===== src/rtl/multi_event_timer.sv =====
// -----------------------------------------------------------------------------
// multi_event_timer
//
// Purpose:
//   NUM_CH independent countdown timers that share one slow tick enable (for
//   example a 30 Hz frame strobe). Each channel is loaded from its own
//   run-time period. It counts down once per qualifying tick, and it pulses
//   rise for one clk cycle when a tick arrives while the counter is already 0.
//   In periodic mode the channel then reloads and keeps running. In one-shot
//   mode it returns to IDLE.
//
// Ports:
//   clk        in   system clock
//   resetN     in   asynchronous active-low reset
//   tick       in   slow-rate enable, one clk cycle wide
//   pause      in   global freeze; ticks are ignored while high
//   start      in   [NUM_CH]        per-channel start/restart (loads period)
//   stop       in   [NUM_CH]        per-channel abort (highest priority)
//   periodic   in   [NUM_CH]        1 = auto-reload, 0 = one-shot
//   period     in   [NUM_CH*CNT_W]  channel i at [i*CNT_W +: CNT_W]
//   rise       out  [NUM_CH]        one-cycle expiry pulse per channel
//   rise_any   out  OR of all rise bits, aligned with rise
//   busy       out  [NUM_CH]        channel is in RUN
//   remaining  out  [NUM_CH*CNT_W]  current counter value, same packing
// -----------------------------------------------------------------------------
module multi_event_timer #(
  parameter int NUM_CH = 4,
  parameter int CNT_W  = 8
) (
  input  logic                      clk,
  input  logic                      resetN,
  input  logic                      tick,
  input  logic                      pause,
  input  logic [NUM_CH-1:0]         start,
  input  logic [NUM_CH-1:0]         stop,
  input  logic [NUM_CH-1:0]         periodic,
  input  logic [NUM_CH*CNT_W-1:0]   period,
  output logic [NUM_CH-1:0]         rise,
  output logic                      rise_any,
  output logic [NUM_CH-1:0]         busy,
  output logic [NUM_CH*CNT_W-1:0]   remaining
);

  typedef enum logic {
    IDLE = 1'b0,
    RUN  = 1'b1
  } state_t;

  // A tick counts for a channel only when it arrives unpaused.
  logic tick_ok;
  assign tick_ok = tick & ~pause;

  // Per-channel expiry decision for this cycle. It is also used to register
  // rise_any, so that rise_any lands in the same cycle as the rise bits.
  logic [NUM_CH-1:0] expire_vec;

  genvar gi;
  generate
    for (gi = 0; gi < NUM_CH; gi++) begin : g_ch
      state_t           state_reg;
      logic [CNT_W-1:0] cnt_reg;
      logic             rise_reg;
      logic [CNT_W-1:0] period_ch;

      assign period_ch = period[gi*CNT_W +: CNT_W];

      // stop and start both take priority over expiry. A start in the same
      // cycle as a tick swallows that tick.
      assign expire_vec[gi] = (state_reg == RUN) && tick_ok &&
                              (cnt_reg == '0) && !stop[gi] && !start[gi];

      always_ff @(posedge clk or negedge resetN) begin
        if (!resetN) begin
          state_reg <= IDLE;
          cnt_reg   <= '0;
          rise_reg  <= 1'b0;
        end else begin
          rise_reg <= 1'b0;
          if (stop[gi]) begin
            state_reg <= IDLE;
            cnt_reg   <= '0;
          end else if (start[gi]) begin
            state_reg <= RUN;
            cnt_reg   <= period_ch;
          end else if ((state_reg == RUN) && tick_ok) begin
            if (cnt_reg == '0) begin
              rise_reg <= 1'b1;
              // The mode is sampled at the moment of expiry.
              if (periodic[gi]) begin
                cnt_reg <= period_ch;
              end else begin
                state_reg <= IDLE;
              end
            end else begin
              cnt_reg <= cnt_reg - 1'b1;
            end
          end
        end
      end

      assign rise[gi]                       = rise_reg;
      assign busy[gi]                       = (state_reg == RUN);
      assign remaining[gi*CNT_W +: CNT_W]   = cnt_reg;
    end
  endgenerate

  logic rise_any_reg;

  always_ff @(posedge clk or negedge resetN) begin
    if (!resetN) begin
      rise_any_reg <= 1'b0;
    end else begin
      rise_any_reg <= |expire_vec;
    end
  end

  assign rise_any = rise_any_reg;

endmodule

===== config.mk =====
export PLATFORM = asap7
export DESIGN_NAME = multi_event_timer
export DESIGN_NICKNAME = d
export VERILOG_FILES = /design/src/rtl/multi_event_timer.sv
export SDC_FILE = /design/constraint.sdc
export NUM_CORES = 1
export LEC_CHECK = 0
export BUFFER_PORTS_ARGS = -buffer_cell BUFx2_ASAP7_75t_R
export CAP_MARGIN = 0
export CORE_UTILIZATION = 55
export CORNER = BC
export DETAILED_ROUTE_END_ITERATION = 8
export PLACE_DENSITY = 0.86
export SYNTH_ARGS = -nofsm -noshare
export SYNTH_HDL_FRONTEND = slang
export SYNTH_SLANG_ARGS = --single-unit

===== constraint.sdc =====
# times in ps, capacitances in fF
create_clock -name clk -period 225 [get_ports clk]
set_input_delay 11.25 -clock clk [delete_from_list [all_inputs] [get_ports clk]]
set_output_delay 11.25 -clock clk [all_outputs]
set_load 0.5 [all_outputs]

==> results by group, run 1 <==
Timing
  – Slew Limit Fails: 0
  – Post-route minimum period: 198 ps
  – RSZ-0062 raised after global routing: no
  – TNS Setup: 0 ps
  – FMAX: 5060 MHz
  – Slew margin rel.: 0.572
  – Endpoints failing setup: 0
  – Worst Max-Slew Pin Slew: 137 ps
  – Period Utilization, post-route: 0.878
  – Max Clock Skew: 4.47 ps
  – Crit path setup slack, layout: 27.4 ps
  – Fin. Hold Viols: 0
  – WHS: 1.06 ps

Clock tree
  – Root Buffer Master: BUFx2
  – CTS tree: built
  – Worst-Skew Late Latency: 40 ps
  – H-tree depth reported by CTS: 2
  – Num CTS Buffers: 5
  – Post-CTS setup buffer count: 0
  – Clock-pin slew on the worst setup and hold paths: 28 ps
  – Clock Path Buffers: 2
  – CTS sink count: 41

Logic synthesis
  – Synthesized area: 48.5 um^2
  – Syn_area_per_cell: 0.131 um^2
  – Synthesis Warnings: 1
  – Leading post-synthesis cells by cell area: DFFASRHQNx1 32%, AOI211x1 5.8%, AO32x1 5.5%
  – Post-synthesis sequential area ratio: 0.321
  – Top cell type's share of synthesized area: 0.321
  – Synth area leader: DFFASRHQNx1
  – Ys async rst share: 1.00
  – Number of synthesized register bits: 41
  – Synth Instances: 371
  – Yosys cell types: 34
  – Main synth FF type: DFFASRHQNx1

Die
  – Io pins: 89
  – Die Area: 130 um^2
  – Core ar.: 85.8 um^2
  – Starting Density: 0.565
  – Die Ht: 11.4 um
  – Floorplan row count: 34
  – DIE WIDTH: 11.4 um

Setup path
  – Critical Path Slowest Stage Cell: DFFASRHQNx1
  – CP Max Fanout: 9
  – Crit path DAT: 236 ps
  – Nature of the critical path endpoint: register
  – Setup crit start kind: register
  – Worst setup path category: reg2reg
  – Crit path cell chain: AND4x2, AND4x1, NOR2x2, AO33x2
  – Max incr delay on CP: 56 ps
  – CP required: 264 ps

Detailed routing
  – DR DRC count: 0
  – M2 WL: 381 um
  – First-pass detailed-route iteration total: 4
  – M3 Wirelength: 565 um
  – Routed wire length on M4: 147 um
  – Wire length per cell: 1.92 um
  – Remaining antenna violation count: 0
  – Initial DRC count: 140
  – Vias per cell: 7.20
  – Via Count: 4272
  – Routed WL: 1140 um

Finish
  – Area grow syn2layout: 24.3%
  – Commonest non-fill, non-tap cell in the layout: BUFx2
  – Fillers: 460
  – Final Non-Filler Cells: 593
  – Share of layout cells above drive strength 1: 0.379
  – Most frequent cells in the layout: 129 x BUFx2, 60 x INVx1, 41 x DFFASRHQNx1, 41 x TIEHIx1
  – Fin nets: 574
  – # diodes: 0
  – Max reg flops: 32

Flow run
  – Max_cap viols: 0

Placement
  – Port buffer count: 88
  – RD Place Congestion: 0.567
  – Pre-CTS WS: 30.4 ps
  – Dpl cells: 551
  – Post-DP HPWL: 864 um

GRT
  – Pin count of the biggest net entering global routing: 42
  – Vias in the first global route: 4069
  – First-pass GRT wire length: 1840 um
  – Gr ovfl total: 0
  – Total track usage: 0.109

Power
  – Net Switching: 0.429 mW
  – Comb pwr share: 0.553
  – Pwr Total: 1.01 mW
  – Seq pwr share: 0.299
  – Pwr/cell area: 16700 nW/um^2
  – Maximum VDD drop: 0.00415 V
  – Power Internal: 0.577 mW
  – Clock share of power: 0.148
  – Leakage: 30.0 nW
  – Switch share: 0.427

Status
  – Status: completed

Min path
  – Hold Crit Class: in2reg
metal layers:
layer / track usage / vias up / share of wire
M5: 0.0301 / 0 / 0.041
M3: 0.225 / 358 / 0.50
M2: 0.240 / 2240 / 0.33
M7: 0 / - / 0
M6: 0 / 0 / 0
M4: 0.0361 / 61 / 0.13
M1: - / 1613 / -
stage by stage:
step	util	instance area [um^2]
after detailed placement	0.665	57.1
final	0.703	60.3
after CTS	0.703	60.3
after global placement	0.665	57.1
after floorplan	-	50.2
after global routing	0.703	60.3
kinds of logic after synthesis:
| group | Yosys count | share of synthesized area |
|---|---|---|
| AND/OR/NAND/NOR | 131 | 0.284 |
| AO/OA/AOI/OAI | 108 | 0.283 |
| buffers and inverters | 90 | 0.112 |
| flip-flops | 41 | 0.321 |
| other | 1 | 0.000902 |
cell type report:
type                    instances  area (um^2)  share of cell area
clock buffers                   6        0.598             0.00992
repair buffers                138         10.3               0.170
well taps                      68         1.98              0.0329
multi-input cells             239         27.5               0.456
flip-flops and latches         41         15.5               0.258
tie cells                      41         1.79              0.0298
inverters                      60         2.62              0.0435
power groups by stage:
stage               Clock, mW  Sequential [mW]  Combinational (mW)
floorplan                   0            0.306               0.438
global placement            0            0.306               0.531
detailed placement          0            0.307               0.538
CTS                     0.150            0.301               0.553
global route            0.156            0.305               0.579
finish                  0.149            0.301               0.556
cells in the mapped netlist (all sizes together) (2+ instances only):
library cell   n
OA22           2
AO21          25
NAND2         12
AO221          5
AND4          15
AO31           3
AND3          16
AOI211        16
OA21          15
AO33           2
OR5            2
OR3           25
AOI21          8
BUF           30
INV           60
AO32          23
AND2          13
OA211          3
AND5          12
NOR2          20
NOR3           3
NAND3          8
OA31           4
OR2            4
DFFASRHQN     41
critical path: cells and delay by family, from the launching register on:
family,cells,cell delay (ps)
compound gates,1,34
simple gates,3,106
flops,1,56
what timing repair did:
item,4_1_cts,5_1_grt
gates resized for setup,0,0
hold buffers,36,0
hold endpoints to repair,51,0
path summary, 6_finish.rpt:
check                                                    start  depth (start not counted)  slack [ps]                        endpoint
worst max-delay path            g_ch[1].cnt_reg[2]$_DFFE_PN0P_                          4          27  g_ch[1].cnt_reg[7]$_DFFE_PN0P_
worst min-delay path                                period[24]                          3           1  g_ch[3].cnt_reg[0]$_DFFE_PN0P_
worst max register to register  g_ch[1].cnt_reg[2]$_DFFE_PN0P_                          4          27  g_ch[1].cnt_reg[7]$_DFFE_PN0P_
worst min register to register  g_ch[3].cnt_reg[3]$_DFFE_PN0P_                          2          56  g_ch[3].cnt_reg[3]$_DFFE_PN0P_
max in group asynchronous                               resetN                          2         192   g_ch[0].state_reg$_DFFE_PN0P_
min in group asynchronous                               resetN                          2           3  g_ch[2].cnt_reg[3]$_DFFE_PN0P_
No activity file was read; power rests on OpenSTA's default activity.
==> run 2: changes to the inputs <==
==> constraint.sdc (replaced) <==
# times in ps, capacitances in fF
create_clock -name clk -period 243 [get_ports clk]
set_input_delay 12.15 -clock clk [delete_from_list [all_inputs] [get_ports clk]]
set_output_delay 12.15 -clock clk [all_outputs]
set_load 0.5 [all_outputs]
==> run 2 against run 1 <==
Effect of this change: clock skew fell by 0.94 ps; core utilization fell by 0.90 points; routed wire length fell by 0.26%; global-route usage rose by 0.073 points; total power fell by 9.7%; sequential cell count did not move; count of clock-buffer cells in the layout rose by 1; maximum frequency fell by 4.3%; sequential power fell by 3%; critical path depth did not move; design area fell by 1.3%; critical path type unchanged; highest routed layer unchanged.
==> results by group, run 2 (synthesized netlist as in run 1, its figures left out) <==
Status
  – Status: completed

Timing
  – Slew margin rel.: 0.567
  – Fin. Hold Viols: 0
  – TNS Setup: 0 ps
  – Max Clock Skew: 3.53 ps
  – FMAX: 4840 MHz
  – Crit path setup slack, layout: 36.5 ps
  – Worst Max-Slew Pin Slew: 139 ps
  – Post-route minimum period: 207 ps
  – RSZ-0062 raised after global routing: no
  – Period Utilization, post-route: 0.850
  – WHS: 2.40 ps
  – Endpoints failing setup: 0
  – Slew Limit Fails: 0

Detailed routing
  – Remaining antenna violation count: 0
  – Vias per cell: 7.19
  – First-pass detailed-route iteration total: 3
  – Routed wire length on M4: 138 um
  – Initial DRC count: 114
  – DR DRC count: 0
  – Routed WL: 1140 um
  – M2 WL: 381 um
  – Via Count: 4209
  – Wire length per cell: 1.95 um
  – M3 Wirelength: 560 um

Finish
  – Max reg flops: 32
  – Final core utilization: 0.694
  – Commonest non-fill, non-tap cell in the layout: BUFx2
  – Share of layout cells above drive strength 1: 0.369
  – Fillers: 495
  – Multi-input gate area: 27.5 um^2
  – Reg area: 15.5 um^2
  – Most frequent cells in the layout: 130 x BUFx2, 60 x INVx1, 41 x DFFASRHQNx1, 41 x TIEHIx1
  – Fin nets: 565
  – # diodes: 0
  – Area grow syn2layout: 22.7%
  – Post-route cell area: 59.5 um^2

Flow run
  – Max_cap viols: 0

Setup path
  – Worst R2R Setup Slack: 36 ps
  – Setup crit start kind: register
  – Max incr delay on CP: 66 ps
  – Nature of the critical path endpoint: register
  – Reg-to-reg critical path startpoint: g_ch[0].cnt_reg[0]$_DFFE_PN0P_
  – Worst-case reg-to-reg path depth: 4
  – Crit path cell chain: AND5x2, AO21x1, AND4x1, AO211x2
  – Worst setup path category: reg2reg
  – Critical Path Slowest Stage Cell: DFFASRHQNx1
  – CP required: 274 ps
  – CP Max Fanout: 12
  – Crit path DAT: 237 ps
  – R2R Path End: g_ch[0].cnt_reg[0]$_DFFE_PN0P_

Die
  – Starting Density: 0.565
  – Die Area: 130 um^2
  – Floorplan row count: 34
  – Core ar.: 85.8 um^2
  – DIE WIDTH: 11.4 um
  – Die Ht: 11.4 um
  – Io pins: 89

GRT
  – Gr ovfl total: 0
  – First-pass GRT wire length: 1850 um
  – Total track usage: 0.110
  – Pin count of the biggest net entering global routing: 42
  – Vias in the first global route: 4096

Placement
  – Port buffer count: 88
  – Placed cell area: 56.3 um^2
  – RD Place Congestion: 0.585
  – Post-DP HPWL: 849 um
  – Pre-CTS WS: 40.6 ps

Power
  – Pwr/cell area: 15300 nW/um^2
  – Maximum VDD drop: 0.00372 V
  – Leakage: 29.1 nW

Clock tree
  – H-tree depth reported by CTS: 2
  – Clock Path Buffers: 2
  – Clock-pin slew on the worst setup and hold paths: 28 ps
  – Worst-Skew Late Latency: 40 ps
  – Post-CTS setup buffer count: 0
  – Num CTS Buffers: 5
  – CTS tree: built
  – Root Buffer Master: BUFx2
  – CTS sink count: 41

Min path
  – Hold Crit Class: in2async
run 2: cell types whose count changed in the layout (fill, tap and decap cells not counted):
| cell | delta |
|---|---|
| BUFx12 | -1 |
| BUFx2 | +1 |
| BUFx3 | -9 |
| BUFx8 | +1 |
run 2: how the worst max path moves through the flow:
| stage | slack [ps] | end | from | cells after the start |
|---|---|---|---|---|
| after global placement | 43 | g_ch[0].cnt_reg[0]$_DFFE_PN0P_ | g_ch[0].cnt_reg[0]$_DFFE_PN0P_ | 4 |
| after floorplan | 59 | g_ch[2].cnt_reg[1]$_DFFE_PN0P_ | g_ch[2].cnt_reg[0]$_DFFE_PN0P_ | 5 |
| after global routing | 32 | g_ch[0].cnt_reg[0]$_DFFE_PN0P_ | g_ch[0].cnt_reg[0]$_DFFE_PN0P_ | 4 |
| final | 36 | g_ch[0].cnt_reg[0]$_DFFE_PN0P_ | g_ch[0].cnt_reg[0]$_DFFE_PN0P_ | 4 |
| after detailed placement | 41 | g_ch[0].cnt_reg[0]$_DFFE_PN0P_ | g_ch[0].cnt_reg[0]$_DFFE_PN0P_ | 4 |
| after CTS | 38 | g_ch[0].cnt_reg[0]$_DFFE_PN0P_ | g_ch[0].cnt_reg[0]$_DFFE_PN0P_ | 4 |
run 2: layout make-up:
cell class / count / share of cell area
clock buffers: 7 / 0.0103
inverters: 60 / 0.0441
multi-input cells: 239 / 0.462
flip-flops and latches: 41 / 0.261
well taps: 68 / 0.0333
tie cells: 41 / 0.0301
repair buffers: 129 / 0.159
run 2: per-stage QoR:
| step | total power [mW] | instances |
|---|---|---|
| 2_1_floorplan | 0.688 | 411 |
| 3_3_place_gp | 0.754 | 542 |
| 3_5_place_dp | 0.761 | 542 |
| 4_1_cts | 0.903 | 581 |
| 5_1_grt | 0.938 | 585 |
| 6_report | 0.908 | 585 |
run 2: timing repair:
| item | CTS | global route |
|---|---|---|
| endpoints found under the hold margin | 44 | 4 |
| hold buffers | 32 | 4 |
| resized for setup | 0 | 0 |
run 2: routing by layer:
layer,track usage,part of all wire
M2,0.238,0.33
M3,0.227,0.49
M4,0.0355,0.12
M5,0.0348,0.051
M6,0,0
M7,0,0
run 2: report_power, final:
group	internal, mW	total [mW]	switching [mW]	leakage [nW]
Combinational	0.226	0.481	0.255	24.3
Clock	0.0517	0.136	0.0840	0.413
Sequential	0.235	0.291	0.0560	4.42
run 2: critical path, delay by kind of cell, from the launching register on:
family | cells | cell delay [ps]
compound gates | 2 | 53
flops | 1 | 66
simple gates | 2 | 75
==> run 3: changes to the inputs <==
--- a/config.mk
+++ b/config.mk
@@ -7,10 +7,10 @@
 export LEC_CHECK = 0
 export BUFFER_PORTS_ARGS = -buffer_cell BUFx2_ASAP7_75t_R
 export CAP_MARGIN = 0
-export CORE_UTILIZATION = 55
+export CORE_UTILIZATION = 50
 export CORNER = BC
 export DETAILED_ROUTE_END_ITERATION = 8
-export PLACE_DENSITY = 0.86
+export PLACE_DENSITY = 0.83
 export SYNTH_ARGS = -nofsm -noshare
 export SYNTH_HDL_FRONTEND = slang
 export SYNTH_SLANG_ARGS = --single-unit
==> constraint.sdc (replaced) <==
# times in ps, capacitances in fF
create_clock -name clk -period 170 [get_ports clk]
set_input_delay 8.5 -clock clk [delete_from_list [all_inputs] [get_ports clk]]
set_output_delay 8.5 -clock clk [all_outputs]
set_load 0.5 [all_outputs]
==> run 3 against run 2 <==
Effect of this change: largest power group unchanged; combinational power grew 95%; the run now ends with setup timing unresolved; global-route usage shrank 0.24 points; final cell count grew 12%; sequential power grew 30%; register-to-register slack lost 39 ps; die area grew 8.2%.
==> results by group, run 3 (synthesized netlist as in run 1, its figures left out) <==
Status
  – Status: finished with violations
  – Failing checks: setup timing

Setup path
  – Worst R2R Setup Slack: -3 ps
  – Crit path cell chain: BUFx3, AND5x2, NAND2x1, OR5x1, AO33x2
  – CP Max Fanout: 7
  – Critical Path Slowest Stage Cell: DFFASRHQNx1
  – Max incr delay on CP: 48 ps
  – Worst path depth: 5
  – Worst setup path category: reg2reg
  – Crit path DAT: 212 ps
  – Worst-case reg-to-reg path depth: 5
  – Setup crit start kind: register
  – Number of buffers and inverters on the critical path: 1
  – CP required: 210 ps
  – Nature of the critical path endpoint: register
  – Crit-path leading delay family: simple AND/OR/NAND/NOR gates

GRT
  – M3 Resource Use GR: 0.230
  – Total track usage: 0.107
  – Gr ovfl total: 0
  – M2 Use GR: 0.232
  – Vias in the first global route: 4365
  – First-pass GRT wire length: 1970 um
  – GR Layer Usage M4: 0.0270
  – GRT Max-Usage Layer: M2
  – Pin count of the biggest net entering global routing: 42

Die
  – Die Ht: 11.8 um
  – Io pins: 89
  – Floorplan row count: 36
  – Die Area: 140 um^2
  – Starting Density: 0.510
  – DIE WIDTH: 11.8 um
  – Core ar.: 95.0 um^2

Detailed routing
  – Via Count: 4506
  – Initial DRC count: 111
  – Wire length per cell: 1.87 um
  – First-pass detailed-route iteration total: 4
  – Routed WL: 1220 um
  – Remaining antenna violation count: 0
  – DR DRC count: 0
  – Vias per cell: 6.90

Timing
  – TNS Setup: -4.49 ps
  – FMAX: 5790 MHz
  – Max Clock Skew: 3.65 ps
  – Worst Max-Slew Pin Slew: 138 ps
  – Slew margin rel.: 0.569
  – Crit path setup slack, layout: -2.68 ps
  – Fin. Hold Viols: 0
  – Period Utilization, post-route: 1.02
  – Slew Limit Fails: 0
  – Post-route minimum period: 173 ps
  – RSZ-0062 raised after global routing: yes
  – Endpoints failing setup: 4

Clock tree
  – CTS sink count: 41
  – Num CTS Buffers: 5
  – Clock Path Buffers: 2
  – CTS tree: built
  – H-tree depth reported by CTS: 2
  – Root Buffer Master: BUFx2
  – Clock-pin slew on the worst setup and hold paths: 30 ps
  – Worst-Skew Late Latency: 40 ps

Finish
  – Final Non-Filler Cells: 653
  – Fin nets: 628
  – # diodes: 0
  – Post-route cell area: 66.5 um^2
  – Share of layout cells above drive strength 1: 0.454
  – Max reg flops: 32
  – Commonest non-fill, non-tap cell in the layout: BUFx2
  – Most frequent cells in the layout: 135 x BUFx2, 60 x INVx1, 54 x BUFx3
  – Area grow syn2layout: 37.2%
  – Fillers: 477

Placement
  – Post-DP HPWL: 903 um
  – Dpl cells: 592
  – Placed cell area: 60.8 um^2
  – RD Place Congestion: 0.566
  – Port buffer count: 88
  – Pre-CTS WS: -5.82 ps

Power
  – Maximum VDD drop: 0.00756 V
  – Pwr/cell area: 23600 nW/um^2
  – Leakage: 36.0 nW

Min path
  – Hold Crit Class: in2async

Flow run
  – Max_cap viols: 0
[run 3: cell types whose count changed in the layout (fill, tap and decap cells not counted), moves of 2 or more]
cell | previous run | this run
AND2x2 | 13 | 11
AND4x1 | 13 | 11
BUFx2 | 130 | 135
BUFx6f | 0 | 8
AO21x1 | 25 | 22
BUFx3 | 5 | 54
BUFx12 | 0 | 2
AND2x4 | 0 | 2
AO21x2 | 0 | 3
AND4x2 | 2 | 4
AND3x1 | 16 | 14
[run 3: area by class of cell]
class                           instances  area (um^2)  share of cell area
Timing Repair Buffer                  191         15.3               0.230
Clock buffer                            8        0.904              0.0136
Tap cell                               72         2.10              0.0316
Sequential cell                        41         15.5               0.234
Multi-Input combinational cell        240         28.3               0.425
Tie cell                               41         1.79              0.0270
Inverter                               60         2.62              0.0394
[run 3: through the flow]
step                power, mW  utilization  hold slack (ps)
floorplan                1.00            -            -8.40
global placement         1.23        0.640             22.6
detailed placement       1.24        0.640             22.8
CTS                      1.53        0.687            0.784
global route             1.63        0.700            0.350
finish                   1.57        0.700             1.73
[run 3: what timing repair did]
item	in CTS	in global routing
cloned	1	1
setup buffers	5	6
resized for setup	2	9
hold buffers	40	0
hold endpoints to repair	75	0
pin swaps	5	28
endpoints found under the setup margin	14	26
[run 3: final timing paths]
kind	startpoint	end
worst max-delay path	g_ch[1].cnt_reg[0]$_DFFE_PN0P_	g_ch[1].cnt_reg[7]$_DFFE_PN0P_
max in group asynchronous	resetN	g_ch[1].cnt_reg[1]$_DFFE_PN0P_
worst max register to register	g_ch[1].cnt_reg[0]$_DFFE_PN0P_	g_ch[1].cnt_reg[7]$_DFFE_PN0P_
worst min-delay path	resetN	g_ch[2].cnt_reg[6]$_DFFE_PN0P_
min in group clk	stop[1]	g_ch[1].state_reg$_DFFE_PN0P_
worst min register to register	g_ch[1].cnt_reg[1]$_DFFE_PN0P_	g_ch[1].cnt_reg[1]$_DFFE_PN0P_
[run 3: metal layers]
| layer | wire length, um | up-vias |
|---|---|---|
| M7 | 0 | - |
| M6 | 0 | 0 |
| M5 | 61 | 0 |
| M4 | 141 | 63 |
| M3 | 614 | 337 |
| M2 | 404 | 2379 |
| M1 | - | 1727 |
[run 3: worst register-to-register path, stage delays in order, from the launching register on]
cell and delay, ps:
DFFASRHQNx1 48, BUFx3 17, AND5x2 36, NAND2x1 9
OR5x1 32, AO33x2 31
[run 3: power breakdown]
part | leakage, nW | switching (mW) | internal [mW]
combinational | 30.8 | 0.453 | 0.486
sequential | 4.42 | 0.0437 | 0.336
clock | 0.718 | 0.127 | 0.127
